$ cat config.mk
export PLATFORM = asap7
export DESIGN_NAME = branch_issue_ctrl
export DESIGN_NICKNAME = d
export VERILOG_FILES = /design/src/rtl/branch_issue_ctrl_pkg.sv /design/src/rtl/branch_issue_ctrl_branch_unit.sv /design/src/rtl/branch_issue_ctrl.sv
export SDC_FILE = /design/constraint.sdc
export NUM_CORES = 1
export LEC_CHECK = 0
export ABC_CLOCK_PERIOD_IN_PS = 719
export BUFFER_PORTS_ARGS = -buffer_cell BUFx2_ASAP7_75t_R
export CAP_MARGIN = 20
export CORE_MARGIN = 2
export CORE_UTILIZATION = 45
export CORNER = TC
export DETAILED_ROUTE_END_ITERATION = 16
export HOLD_SLACK_MARGIN = 8.0
export PLACE_DENSITY_LB_ADDON = 0.05
export SKIP_CTS_REPAIR_TIMING = 1
export SYNTH_ARGS = -nofsm -noshare
export SYNTH_HDL_FRONTEND = slang
export SYNTH_SLANG_ARGS = --single-unit
$ cat constraint.sdc
# times in ps, capacitances in fF
create_clock -name clk -period 719 [get_ports clk]
set_clock_uncertainty 20 [all_clocks]
set_input_delay 143.8 -clock clk [delete_from_list [all_inputs] [get_ports clk]]
set_output_delay 143.8 -clock clk [all_outputs]
set_load 2 [all_outputs]
$ cat src/rtl/branch_issue_ctrl_pkg.sv
// Shared processor package: default widths and the issue-controller state encoding.
package branch_issue_ctrl_pkg;

  localparam int XLEN_DEF  = 16;
  localparam int TAG_W_DEF = 4;

  typedef enum logic [1:0] {
    ST_IDLE    = 2'd0,
    ST_BUSY    = 2'd1,
    ST_RECOVER = 2'd2
  } state_e;

endpackage

$ cat src/rtl/branch_issue_ctrl_branch_unit.sv
// Combinational branch resolution: equality compare and next-PC selection.
module branch_unit #(
  parameter int XLEN = 16
) (
  input  logic [XLEN-1:0] a_i,
  input  logic [XLEN-1:0] b_i,
  input  logic [XLEN-1:0] pc_i,
  input  logic [XLEN-1:0] imm_i,
  output logic            taken_o,
  output logic [XLEN-1:0] target_o
);

  always_comb begin
    taken_o  = (a_i == b_i);
    target_o = taken_o ? (pc_i + imm_i) : pc_i;
  end

endmodule

$ cat src/rtl/branch_issue_ctrl.sv
// Two-slot branch issue controller: holds one branch per slot, issues the oldest
// to a shared branch unit each cycle, registers the result and squashes younger work.
module branch_issue_ctrl
  import branch_issue_ctrl_pkg::*;
#(
  parameter int TAG_W = TAG_W_DEF,
  parameter int XLEN  = XLEN_DEF
) (
  input  logic                  clk,
  input  logic                  rst_n,
  input  logic [1:0]            req_valid_i,
  output logic [1:0]            req_ready_o,
  input  logic [1:0][XLEN-1:0]  req_a_i,
  input  logic [1:0][XLEN-1:0]  req_b_i,
  input  logic [1:0][XLEN-1:0]  req_pc_i,
  input  logic [1:0][XLEN-1:0]  req_imm_i,
  input  logic [1:0][TAG_W-1:0] req_tag_i,
  input  logic                  flush_i,
  output logic                  res_valid_o,
  output logic                  res_taken_o,
  output logic [XLEN-1:0]       res_target_o,
  output logic [TAG_W-1:0]      res_tag_o
);

  state_e                state_q, state_d;
  logic [1:0]            full_q, full_d;
  logic [1:0]            age_q, age_d;
  logic [1:0][XLEN-1:0]  a_q, a_d, b_q, b_d, pc_q, pc_d, imm_q, imm_d;
  logic [1:0][TAG_W-1:0] tag_q, tag_d;
  logic                  res_valid_q, res_valid_d;
  logic                  res_taken_q, res_taken_d;
  logic [XLEN-1:0]       res_target_q, res_target_d;
  logic [TAG_W-1:0]      res_tag_q, res_tag_d;

  logic                  issue;
  logic                  issue_sel;
  logic [1:0]            issue_oh;
  logic [1:0]            full_rem;
  logic [1:0]            accept;
  logic                  block_acc;
  logic                  bu_taken;
  logic [XLEN-1:0]       bu_target;

  // age_q[k] marks entry k as the older one when both entries are held
  always_comb begin
    issue_sel = (full_q == 2'b11) ? age_q[1] : full_q[1];
    issue     = (state_q == ST_BUSY) && (|full_q);
    issue_oh  = issue ? (issue_sel ? 2'b10 : 2'b01) : 2'b00;
  end

  branch_unit #(.XLEN(XLEN)) u_branch_unit (
    .a_i      (a_q[issue_sel]),
    .b_i      (b_q[issue_sel]),
    .pc_i     (pc_q[issue_sel]),
    .imm_i    (imm_q[issue_sel]),
    .taken_o  (bu_taken),
    .target_o (bu_target)
  );

  // The issuing entry frees its slot this cycle unless it squashes the pipeline
  always_comb begin
    full_rem    = full_q & ~issue_oh;
    block_acc   = !rst_n || flush_i || (state_q == ST_RECOVER) || (issue && bu_taken);
    req_ready_o = block_acc ? 2'b00 : ~full_rem;
    accept      = req_valid_i & req_ready_o;
  end

  always_comb begin
    full_d = full_rem | accept;
    a_d    = a_q;
    b_d    = b_q;
    pc_d   = pc_q;
    imm_d  = imm_q;
    tag_d  = tag_q;
    for (int k = 0; k < 2; k++) begin
      if (accept[k]) begin
        a_d[k]   = req_a_i[k];
        b_d[k]   = req_b_i[k];
        pc_d[k]  = req_pc_i[k];
        imm_d[k] = req_imm_i[k];
        tag_d[k] = req_tag_i[k];
      end
    end

    if (full_rem == 2'b11)             age_d = age_q;
    else if (full_rem[0] && accept[1]) age_d = 2'b01;
    else if (full_rem[1] && accept[0]) age_d = 2'b10;
    else if (accept == 2'b11)          age_d = 2'b01;
    else                               age_d = full_d;

    if (flush_i || (issue && bu_taken)) begin
      full_d = 2'b00;
      age_d  = 2'b00;
    end

    state_d = state_q;
    unique case (state_q)
      ST_IDLE:    if (|accept) state_d = ST_BUSY;
      ST_BUSY: begin
        if (issue && bu_taken) state_d = ST_RECOVER;
        else if (~|full_d)     state_d = ST_IDLE;
      end
      ST_RECOVER: state_d = ST_IDLE;
      default:    state_d = ST_IDLE;
    endcase
    if (flush_i) state_d = ST_IDLE;

    res_valid_d  = issue && !flush_i;
    res_taken_d  = issue ? bu_taken : res_taken_q;
    res_target_d = issue ? bu_target : res_target_q;
    res_tag_d    = issue ? tag_q[issue_sel] : res_tag_q;
  end

  always_ff @(posedge clk) begin
    if (!rst_n) begin
      state_q      <= ST_IDLE;
      full_q       <= '0;
      age_q        <= '0;
      res_valid_q  <= 1'b0;
      res_taken_q  <= 1'b0;
      res_target_q <= '0;
      res_tag_q    <= '0;
    end else begin
      state_q      <= state_d;
      full_q       <= full_d;
      age_q        <= age_d;
      res_valid_q  <= res_valid_d;
      res_taken_q  <= res_taken_d;
      res_target_q <= res_target_d;
      res_tag_q    <= res_tag_d;
    end
  end

  // Payload is qualified by full_q, so it needs no reset
  always_ff @(posedge clk) begin
    a_q   <= a_d;
    b_q   <= b_d;
    pc_q  <= pc_d;
    imm_q <= imm_d;
    tag_q <= tag_d;
  end

  assign res_valid_o  = res_valid_q;
  assign res_taken_o  = res_taken_q;
  assign res_target_o = res_target_q;
  assign res_tag_o    = res_tag_q;

endmodule

# == Word level (Yosys, flattened, before mapping) ==
# Cells that the tools add are included.
# Widths: inputs -> output; s select.
# word_totals
elab_cells,74
regBits,164
# classes
n_bitwise,6
n_lt_le_gt_ge,1
n_reduce_logical,18
addsub,1
n_eq_ne,8
n_mux,23
# ops
operator,n
$mux 16,9
$mux 2,10
$add 16x16->16,1
$eq 16x16->1,1
$reduce_or 2->1,5
$eq 2x2->1 const B,4
$mux 4,2
$logic_and 1x1->1,5
$and 2x2->2,2
$logic_or 1x1->1,4
$not 2->2,2
$pmux 2 s2,1
$ne 3x3->1 const B,1
$eq 2x1->1 const B,1
$logic_not 1->1,2
$logic_not 2->1,1
$lt 1x2->1 const B,1
$ne 2x2->1 const B,1
$or 2x2->2,1
$reduce_and 2->1,1
$mux 1,1
$not 1->1,1

# == Longest topological paths before layout ==
# Gate-level depths: netlist of run 1.
# depth
depth_word,15
ltp_mapped,17
ltp_nobuf,12

# == By module ==
# A second synthesis of run 1 with hierarchy kept.
# unflattened
hier_cells,924
hier_area_um2,124.469
# by_module_without_submodules
mod,instances,cells_per_inst,area_per_inst_um2,seq_area_each_um2
branch_issue_ctrl,1,740,102.716,47.531
branch_unit,1,184,21.753,0.000

# == Worst setup path before layout of run 1 ==
# Ideal clock, no wire load.
# synth_timing
path_type,reg2reg
startpoint,register age_q[1]
endpoint,register res_target_q[12] (netlist: res_target_o[12])
stages_incl_launch_ff,16
slack_ps,188.6
setup_ps,20.0
path_buffers,3
arrival_time_ps,490.4
synth_period_minus_slack_ps,530.4
t_required_ps,679.0
cell_sequence,DFFHQNx1 INVx2 OA21x2 BUFx2 BUFx2 BUFx2 AND2x2 AO21x1 FAx1 AO22x1 AND5x1 OR3x2 AO31x2 XNOR2x1 AND3x1 OA31x2
# synth_via
elab_chain_cells,5
elab_cells_between_ends,12
# synth_lines
item,line,rtl
start: declaration,branch_issue_ctrl.sv:27,"logic [1:0] age_q, age_d;"
start signal: assignment,branch_issue_ctrl.sv:126,age_q <= age_d;
$mux 1 *,branch_issue_ctrl.sv:46,issue_sel = (full_q == 2'b11) ? age_q[1] : full_q[1];
$mux 16 (on tied branches) (2 in series),n/a,
$add 16x16->16 / $eq 16x16->1 (equally long branches),"branch_issue_ctrl_branch_unit.sv:15, branch_issue_ctrl_branch_unit.sv:14",
$mux 16 *,branch_issue_ctrl_branch_unit.sv:15,target_o = taken_o ? (pc_i + imm_i) : pc_i;
end signal: assignment,branch_issue_ctrl.sv:129,res_target_q <= res_target_d;
end: declaration,branch_issue_ctrl.sv:32,"logic [XLEN-1:0] res_target_q, res_target_d;"
# Every way passes the cells marked *; elsewhere a longest branch is shown, timed or not. The select of a mux whose other input is x is not followed.
# A chain may end at the register's enable or synchronous reset.

# == Worst setup path after layout of run 1 ==
# layout_timing
startpoint,register age_q[1]
endpoint,output port req_ready_o[1]
# layout_via
elab_chain_cells,7
elab_cells_between_ends,14
# layout_lines
item,line,rtl
$mux 1 *,branch_issue_ctrl.sv:46,
$mux 16 (implied by the code) (tied with other cells) (2 in series),branch_issue_ctrl.sv:52,".a_i (a_q[issue_sel]),"
$eq 16x16->1 / $not 2->2 (equally long branches),"branch_issue_ctrl_branch_unit.sv:14, branch_issue_ctrl.sv:62",
$logic_and 1x1->1 / $and 2x2->2 (equally long branches),"branch_issue_ctrl.sv:63, branch_issue_ctrl.sv:62",
$logic_or 1x1->1 / $not 2->2 (equally long branches),"branch_issue_ctrl.sv:63, branch_issue_ctrl.sv:64",
$mux 2 *,branch_issue_ctrl.sv:64,req_ready_o = block_acc ? 2'b00 : ~full_rem;
end: declaration,branch_issue_ctrl.sv:12,"output logic [1:0] req_ready_o,"
# Marked as above.

==> results.yml, run 1 <==
logic_synthesis:
  synth_area_leaders: "DFFHQNx1 39%, AO21x1 11%, NOR2x1 10%, XNOR2x2 6.4%, OA211x2 4.0%"
  yosys_warnings: 1
  synth.cell_area_sq_um: 121
  async_flop_share_pct: 0
  synth_top_area_cell: "DFFHQNx1"
  synth_cells: 891
  seq_area_frac_synth_pct: 39.3
  yosysMostFrequentCell: "DFFHQNx1"
  synth_fp_nets: 1033
  synth_area_per_cell_sq_um: 0.136
  synth_top_area_share_pct: 39.3
  synth_common_cells: "163 x DFFHQNx1, 159 x AO21x1, 145 x NOR2x1"
  synth_seq_cells: 163
  synthFlopType: "DFFHQNx1"
  synth_cell_type_count: 44
die:
  die_w_microns: 20.4
  die_h_microns: 20.4
  core_area_sq_um: 264
  initial_utilization_pct: 45.8
  dieArea_sq_um: 416
  pin_count: 165
  row_count: 60
clock_network:
  cts.sinks: 163
  htreeDepth: 4
  cts_tree: "built"
  path_clk_slew_ps: 18
  root_buffer: "BUFx4"
  clock_path_buffers: 2
  cts_made_buffers: 17
  clock_latency_ps: 87
detailed_routing:
  routed_wl_microns: 2540
  vias_per_cell: 6.73
  wl_per_cell_microns: 2.20
  ant_nets: 0
  dr.pass1.iters: 4
  num_vias: 7781
  drtIter0Drc: 193
  drc: 0
run_status:
  status: "complete, no violations"
power:
  netSwitchingFraction_pct: 28.9
  p_sw_w: 0.000249
  irDropWorstVdd_mv: 1.94
  p_leak_nw: 119
  pwr-share-clk_pct: 30.0
  pwr_density_cell_nw_per_um2: 6240
  p_int_w: 0.000613
  combPwrFrac_pct: 26.5
  seqPwrFrac_pct: 43.6
timing:
  slew_viol_final: 0
  setup-violations-final: 0
  fin_crit_sh_pct: 91.5
  rsz0062_at_grt: "false"
  whs_ps: 38.2
  max_clock_freq_ghz: 1.52
  tightest_slew_ps: 189
  fin_crit_ps: 658
  tns_ps: 0
  finalHoldViolCount: 0
  slew_headroom_pct: 41.0
place:
  place.gp.congestion: 0.543
  place_area_sq_um: 132
  port_buffers: 164
  hpwl_microns: 1960
worst_hold_path:
  worstHoldStart: "res_tag_o[0]"
  hold_path_class: "flip-flop to flip-flop"
critical_path:
  worst-endpoint-arrival_ps: 494
  worstReg2RegStart: "age_q[1]"
  start_kind: "flip-flop"
  cp-end-kind: "primary output"
  crit_type: "flip-flop to primary output"
  cp.required_ps: 555
  crit_start: "age_q[1]"
  crit_path_max_fanout: 33
global_routing:
  gr-total-overflow: 0
  grt_max_degree: 85
  grt_pass1_vias: 7177
  track_usage_pct: 7.25
  grt_pass1_wl_microns: 3820
final_layout:
  drive_gt1_share_pct: 42.7
  n_fill_cell: 1458
  nets: 1165
  syn_to_final_growth_pct: 14.2
  diodes: 0
  fin_area_sq_um: 138
run:
  drv_cap: 0
[area by class of cell]
type                       instances  area [sq um]  share of cell area [%]
clock buffer                      21          4.43                    3.21
inverter                          37          1.69                    1.22
timing repair buffer             170          12.8                    9.24
multi-input combinational        634          66.1                    47.8
clock inverter                    11          2.23                    1.61
sequential                       163          47.5                    34.4
tap                              120          3.50                    2.53
[cells by family (layout without fill, tap and decap cells)]
family          Yosys count  in the layout  synth area share, %
simple gates            264            264                 19.4
compound gates          282            282                 23.7
xor+xnor                 75             75                 10.0
flops                   163            163                 39.3
buf+inv                  94            239                 6.13
fa+ha+maj                13             13                 1.47
[sequential cells by signal, indices dropped and copies added, names as in the netlist]
name          count
a_q              32
b_q              32
imm_q            32
pc_q             32
res_target_o     16
tag_q             8
res_tag_o         4
full_q            2
state_q           2
age_q             1
res_taken_o       1
res_valid_o       1
[metal layers]
layer | wire length, microns | global-route usage (%)
M7 | 0 | 0
M5 | 210 | 3.98
M4 | 260 | 3.94
M6 | 0 | 0
M3 | 923 | 10.7
M2 | 1140 | 17.9
[critical path, cell delays in order (launching register included)]
cell and delay [ps]:
DFFHQNx1 66, INVx2 44, OA21x2 80, AND4x1 47, AND3x1 29, OR2x2 52
AOI21x1 37, AND3x1 27, BUFx2 23
[cell usage in the layout (no fill, tap or decap), drive strengths merged, types with 2 or more instances in the layout]
master	count
DFFHQN	163
AND3	13
OAI21	3
OR2	19
CKINVDC	5
XNOR2	53
OA22	3
AO21	183
MAJ	12
OA21	18
AND4	12
BUF	191
XOR2	22
AOI22	2
AND2	40
NAND2	20
AO221	4
OA211	42
AND5	2
AOI211	7
AO32	2
OR3	12
NOR2	145
AO22	3
INV	43
AOI21	12
[final timing paths]
path                     to  slack [ps]  cells after the start
max          req_ready_o[1]          61                      8
max reg2reg         a_q[13]         133                     10
min            res_tag_o[0]          38                      1
min reg2reg    res_tag_o[0]          38                      1
[stage by stage]
stage / std cells / total power, W / worst slack [ps] / utilization (%)
finish: 1156 / 0.000863 / 61.1 / 52.3
global route: 1156 / 0.000888 / 33.3 / 52.3
CTS: 1156 / 0.000868 / 54.6 / 52.3
detailed placement: 1124 / 0.000614 / 135 / 49.8
global placement: 1124 / 0.000613 / 147 / 49.8
floorplan: 891 / 0.000583 / 189 / -
[power by group through the flow]
stage / clock network (W) / logic (W) / registers, W
floorplan: 0 / 0.000207 / 0.000377
finish: 0.000259 / 0.000228 / 0.000376
global route: 0.000270 / 0.000239 / 0.000379
CTS: 0.000263 / 0.000229 / 0.000377
detailed placement: 0 / 0.000228 / 0.000385
global placement: 0 / 0.000227 / 0.000386
No activity file was read; power rests on OpenSTA's default activity.
==> inputs of run 2 (changes only) <==
--- a/config.mk
+++ b/config.mk
@@ -13,6 +13,7 @@
 export CORNER = TC
 export DETAILED_ROUTE_END_ITERATION = 16
 export HOLD_SLACK_MARGIN = 8.0
+export MAX_ROUTING_LAYER = M5
 export PLACE_DENSITY_LB_ADDON = 0.05
 export SKIP_CTS_REPAIR_TIMING = 1
 export SYNTH_ARGS = -nofsm -noshare
==> results.yml, run 2 (synthesis results as in run 1) <==
critical_path:
  worst-endpoint-arrival_ps: 496
  crit_start: "age_q[1]"
  r2r_slack_ps: 127
  cp-end-kind: "primary output"
  crit_path_max_fanout: 33
  crit_type: "flip-flop to primary output"
  start_kind: "flip-flop"
  critPathCapture: "req_ready_o[0]"
  reg2regPathDepth: 10
  worstReg2RegStart: "age_q[1]"
  cp.required_ps: 555
  r2r-end: "a_q[12]"
detailed_routing:
  drc: 0
  ant_nets: 0
  vias_per_cell: 6.72
  drtIter0Drc: 281
  routed_wl_microns: 2510
  dr.pass1.iters: 2
  num_vias: 7764
  wl_per_cell_microns: 2.18
final_layout:
  mostFrequentLayoutCells: "165 x BUFx2, 163 x DFFHQNx1, 158 x AO21x1"
  drive_gt1_share_pct: 42.6
  utilization_pct: 52.1
  multiInputGateArea_sq_um: 66.1
  nets: 1165
  syn_to_final_growth_pct: 13.7
  diodes: 0
  n_fill_cell: 1396
  seq_area_sq_um: 47.5
  mostFrequentLayoutCell: "BUFx2"
power:
  irDropWorstVdd_mv: 2.15
  finalPower_w: 0.000839
  seqPwrFrac_pct: 44.8
  pwr_density_cell_nw_per_um2: 6090
  combPwrFrac_pct: 27.2
  p_int_w: 0.000591
  pwr-share-clk_pct: 28.0
  netSwitchingFraction_pct: 29.6
  p_sw_w: 0.000248
  p_leak_nw: 118
timing:
  rsz0062_at_grt: "false"
  max_clock_freq_ghz: 1.52
  fin_crit_ps: 660
  setup-violations-final: 0
  slew_headroom_pct: 42.0
  fin_crit_sh_pct: 91.8
  tns_ps: 0
  finalHoldViolCount: 0
  whs_ps: 38.0
  tightest_slew_ps: 186
  slew_viol_final: 0
clock_network:
  clock_latency_ps: 87
  cts_made_buffers: 17
  cts_tree: "built"
  cts.sinks: 163
  clock_path_buffers: 2
  htreeDepth: 4
  path_clk_slew_ps: 20
  root_buffer: "BUFx4"
global_routing:
  grt_pass1_wl_microns: 3830
  grt_max_degree: 85
  gr-total-overflow: 0
  grt_pass1_vias: 7222
  track_usage_pct: 9.51
die:
  core_area_sq_um: 264
  initial_utilization_pct: 45.8
  dieArea_sq_um: 416
  pin_count: 165
  row_count: 60
  die_h_microns: 20.4
  die_w_microns: 20.4
place:
  hpwl_microns: 1950
  place.gp.congestion: 0.570
  port_buffers: 164
run_status:
  status: "complete, no violations"
worst_hold_path:
  hold_path_class: "flip-flop to flip-flop"
run:
  drv_cap: 0
run 2: cell types whose count changed in the layout (fill, tap and decap cells not counted), sizes merged:
cell and change:
BUF -2, INV +1
run 2: final cells by class:
| class | count | share of cell area [%] |
|---|---|---|
| timing repair buffer | 170 | 9.28 |
| multi-input combinational | 634 | 48.0 |
| clock buffer | 19 | 2.65 |
| inverter | 37 | 1.23 |
| sequential | 163 | 34.5 |
| tap | 120 | 2.54 |
| clock inverter | 12 | 1.76 |
run 2: power groups by stage:
stage / registers (W) / logic [W] / clock network [W]
final: 0.000376 / 0.000228 / 0.000235
after global routing: 0.000379 / 0.000239 / 0.000247
after CTS: 0.000376 / 0.000229 / 0.000239
after global placement: 0.000386 / 0.000227 / 0
after floorplan: 0.000377 / 0.000207 / 0
after detailed placement: 0.000385 / 0.000228 / 0
run 2: worst min path at each step:
stage	start	to	slack (ps)	cells after the start
6_report	res_tag_o[1]	res_tag_o[1]	38	1
5_1_grt	res_tag_o[2]	res_tag_o[2]	41	1
4_1_cts	res_tag_o[0]	res_tag_o[0]	39	1
3_5_place_dp	res_tag_o[0]	res_tag_o[0]	38	1
3_3_place_gp	res_tag_o[0]	res_tag_o[0]	38	1
2_1_floorplan	res_target_o[1]	res_target_o[1]	36	1
run 2: stage by stage:
stage          setup WS (ps)  cell area (sq um)  std cells
2_1_floorplan            189                121        891
3_3_place_gp             148                132       1124
3_5_place_dp             137                132       1124
4_1_cts                 51.0                138       1155
5_1_grt                 31.3                138       1155
6_report                59.1                138       1155
run 2: per-layer routing:
metal | up-vias | share of wire, % | track usage [%] | wire length (microns)
M1 | 3269 | - | - | -
M2 | 4053 | 45 | 18.0 | 1130
M3 | 344 | 36 | 10.7 | 910
M4 | 98 | 9.9 | 3.78 | 249
M5 | 0 | 8.9 | 4.22 | 223
M6 | 0 | 0 | - | 0
M7 | - | 0 | - | 0
run 2: critical path, cell delays in order, from the launching register on:
cell      delay [ps]
DFFHQNx1          66
INVx2             45
OA21x2            81
AND4x1            47
AND3x1            28
OR2x2             52
AOI21x1           37
AND3x1            28
BUFx2             23
==> inputs of run 3 (changes only) <==
--- a/config.mk
+++ b/config.mk
@@ -5,7 +5,7 @@
 export SDC_FILE = /design/constraint.sdc
 export NUM_CORES = 1
 export LEC_CHECK = 0
-export ABC_CLOCK_PERIOD_IN_PS = 719
+export ABC_CLOCK_PERIOD_IN_PS = 740
 export BUFFER_PORTS_ARGS = -buffer_cell BUFx2_ASAP7_75t_R
 export CAP_MARGIN = 20
 export CORE_MARGIN = 2
@@ -16,6 +16,8 @@
 export MAX_ROUTING_LAYER = M5
 export PLACE_DENSITY_LB_ADDON = 0.05
 export SKIP_CTS_REPAIR_TIMING = 1
+export SLEW_MARGIN = 20
 export SYNTH_ARGS = -nofsm -noshare
 export SYNTH_HDL_FRONTEND = slang
 export SYNTH_SLANG_ARGS = --single-unit
+export TNS_END_PERCENT = 30
==> constraint.sdc (replaced) <==
# times in ps, capacitances in fF
create_clock -name clk -period 740 [get_ports clk]
set_clock_uncertainty 20 [all_clocks]
set_input_delay 148 -clock clk [delete_from_list [all_inputs] [get_ports clk]]
set_output_delay 148 -clock clk [all_outputs]
set_load 2 [all_outputs]
==> results.yml, run 3 (synthesis results as in run 1) <==
global_routing:
  track_usage_pct: 9.48
  grt_max_degree: 127
  grt_pass1_wl_microns: 3850
  grt_pass1_vias: 7338
  gr-total-overflow: 0
critical_path:
  crit_path_max_fanout: 33
  path_delay_family: "simple AND/OR/NAND/NOR gates"
  worst-endpoint-arrival_ps: 496
  crit_chain: "INVx2 -> OA21x2 -> AND4x1 -> AND3x1 -> OR2x2 -> AOI21x1 -> AND3x1 -> BUFx2"
  start_kind: "flip-flop"
  worstReg2RegStart: "age_q[1]"
  crit_top_cell: "AND3x1"
  cp.required_ps: 572
  slowest_stage: "OA21x2"
  reg2regPathDepth: 10
  cp-end-kind: "primary output"
  r2r-end: "pc_q[26]"
  cpPeakStageDelay_ps: 81
  crit_buf_inv: 2
  crit_type: "flip-flop to primary output"
  r2r_slack_ps: 131
die:
  die_w_microns: 20.4
  core_area_sq_um: 264
  die_h_microns: 20.4
  pin_count: 165
  initial_utilization_pct: 45.8
  dieArea_sq_um: 416
  row_count: 60
power:
  p_leak_nw: 118
  netSwitchingFraction_pct: 29.4
  p_sw_w: 0.000242
  pwr_density_cell_nw_per_um2: 5990
  seqPwrFrac_pct: 44.2
  pwr-share-clk_pct: 28.9
  p_int_w: 0.000583
  irDropWorstVdd_mv: 1.83
  combPwrFrac_pct: 26.8
final_layout:
  nets: 1165
  drive_gt1_share_pct: 42.7
  diodes: 0
  mostFrequentLayoutCell: "BUFx2"
  mostFrequentLayoutCells: "166 x BUFx2, 163 x DFFHQNx1, 158 x AO21x1"
  utilization_pct: 52.2
  syn_to_final_growth_pct: 13.8
timing:
  setup-violations-final: 0
  rsz0062_at_grt: "false"
  tightest_slew_ps: 206
  slew_headroom_pct: 35.8
  setup_ws_ps: 75.6
  fin_crit_ps: 664
  slew_viol_final: 0
  finalHoldViolCount: 0
  whs_ps: 38.2
  max_clock_freq_ghz: 1.51
  fin_crit_sh_pct: 89.8
  tns_ps: 0
clock_network:
  cts.sinks: 163
  clock_path_buffers: 2
  clock_latency_ps: 86
  cts_made_buffers: 17
  cts_tree: "built"
  root_buffer: "BUFx4"
  path_clk_slew_ps: 18
  htreeDepth: 4
detailed_routing:
  wl_per_cell_microns: 2.19
  routed_wl_microns: 2530
  ant_nets: 0
  vias_per_cell: 6.73
  num_vias: 7784
  drc: 0
  drtIter0Drc: 231
  dr.pass1.iters: 4
place:
  hpwl_microns: 1940
  place.gp.congestion: 0.586
  port_buffers: 164
  dp_slack_ps: 157
worst_hold_path:
  min_to: "res_target_o[1]"
  hold_path_class: "flip-flop to flip-flop"
  min_path_cells: 1
  worstHoldStart: "res_target_o[1]"
run:
  drv_cap: 0
run_status:
  status: "complete, no violations"
[run 3: power groups by stage]
stage / clock network, W / logic (W) / registers (W)
after floorplan: 0 / 0.000201 / 0.000366
final: 0.000239 / 0.000221 / 0.000365
after global placement: 0 / 0.000220 / 0.000375
after detailed placement: 0 / 0.000222 / 0.000374
after global routing: 0.000250 / 0.000232 / 0.000368
after CTS: 0.000243 / 0.000222 / 0.000365
[run 3: how the worst max path moves through the flow]
stage	start	end	cells after the start
3_3_place_gp	age_q[1]	pc_q[25]	10
6_report	age_q[1]	req_ready_o[0]	8
4_1_cts	age_q[1]	req_ready_o[0]	8
5_1_grt	full_q[1]	req_ready_o[0]	8
3_5_place_dp	age_q[1]	pc_q[25]	10
2_1_floorplan	age_q[1]	res_target_o[12]	15
[run 3: cell type report]
class                   instances  area [sq um]
fillers                      1433           126
multi-input cells             634          66.1
flip-flops and latches        163          47.5
repair buffers                170          12.6
clock buffers                  20          3.95
well taps                     120          3.50
clock inverters                12          2.42
inverters                      37          1.69
[run 3: routing by layer]
| metal | wire length (microns) | GRT usage (%) | up-vias |
|---|---|---|---|
| M1 | - | - | 3267 |
| M2 | 1150 | 17.9 | 4069 |
| M3 | 892 | 10.6 | 346 |
| M4 | 269 | 3.90 | 102 |
| M5 | 219 | 4.20 | 0 |
| M6 | 0 | - | 0 |
| M7 | 0 | - | - |
[run 3: per-stage QoR]
stage / area [sq um] / total power, W / std cells
global placement: 131 / 0.000595 / 1124
CTS: 138 / 0.000830 / 1156
finish: 138 / 0.000825 / 1156
floorplan: 121 / 0.000567 / 891
detailed placement: 131 / 0.000596 / 1124
global route: 138 / 0.000850 / 1156
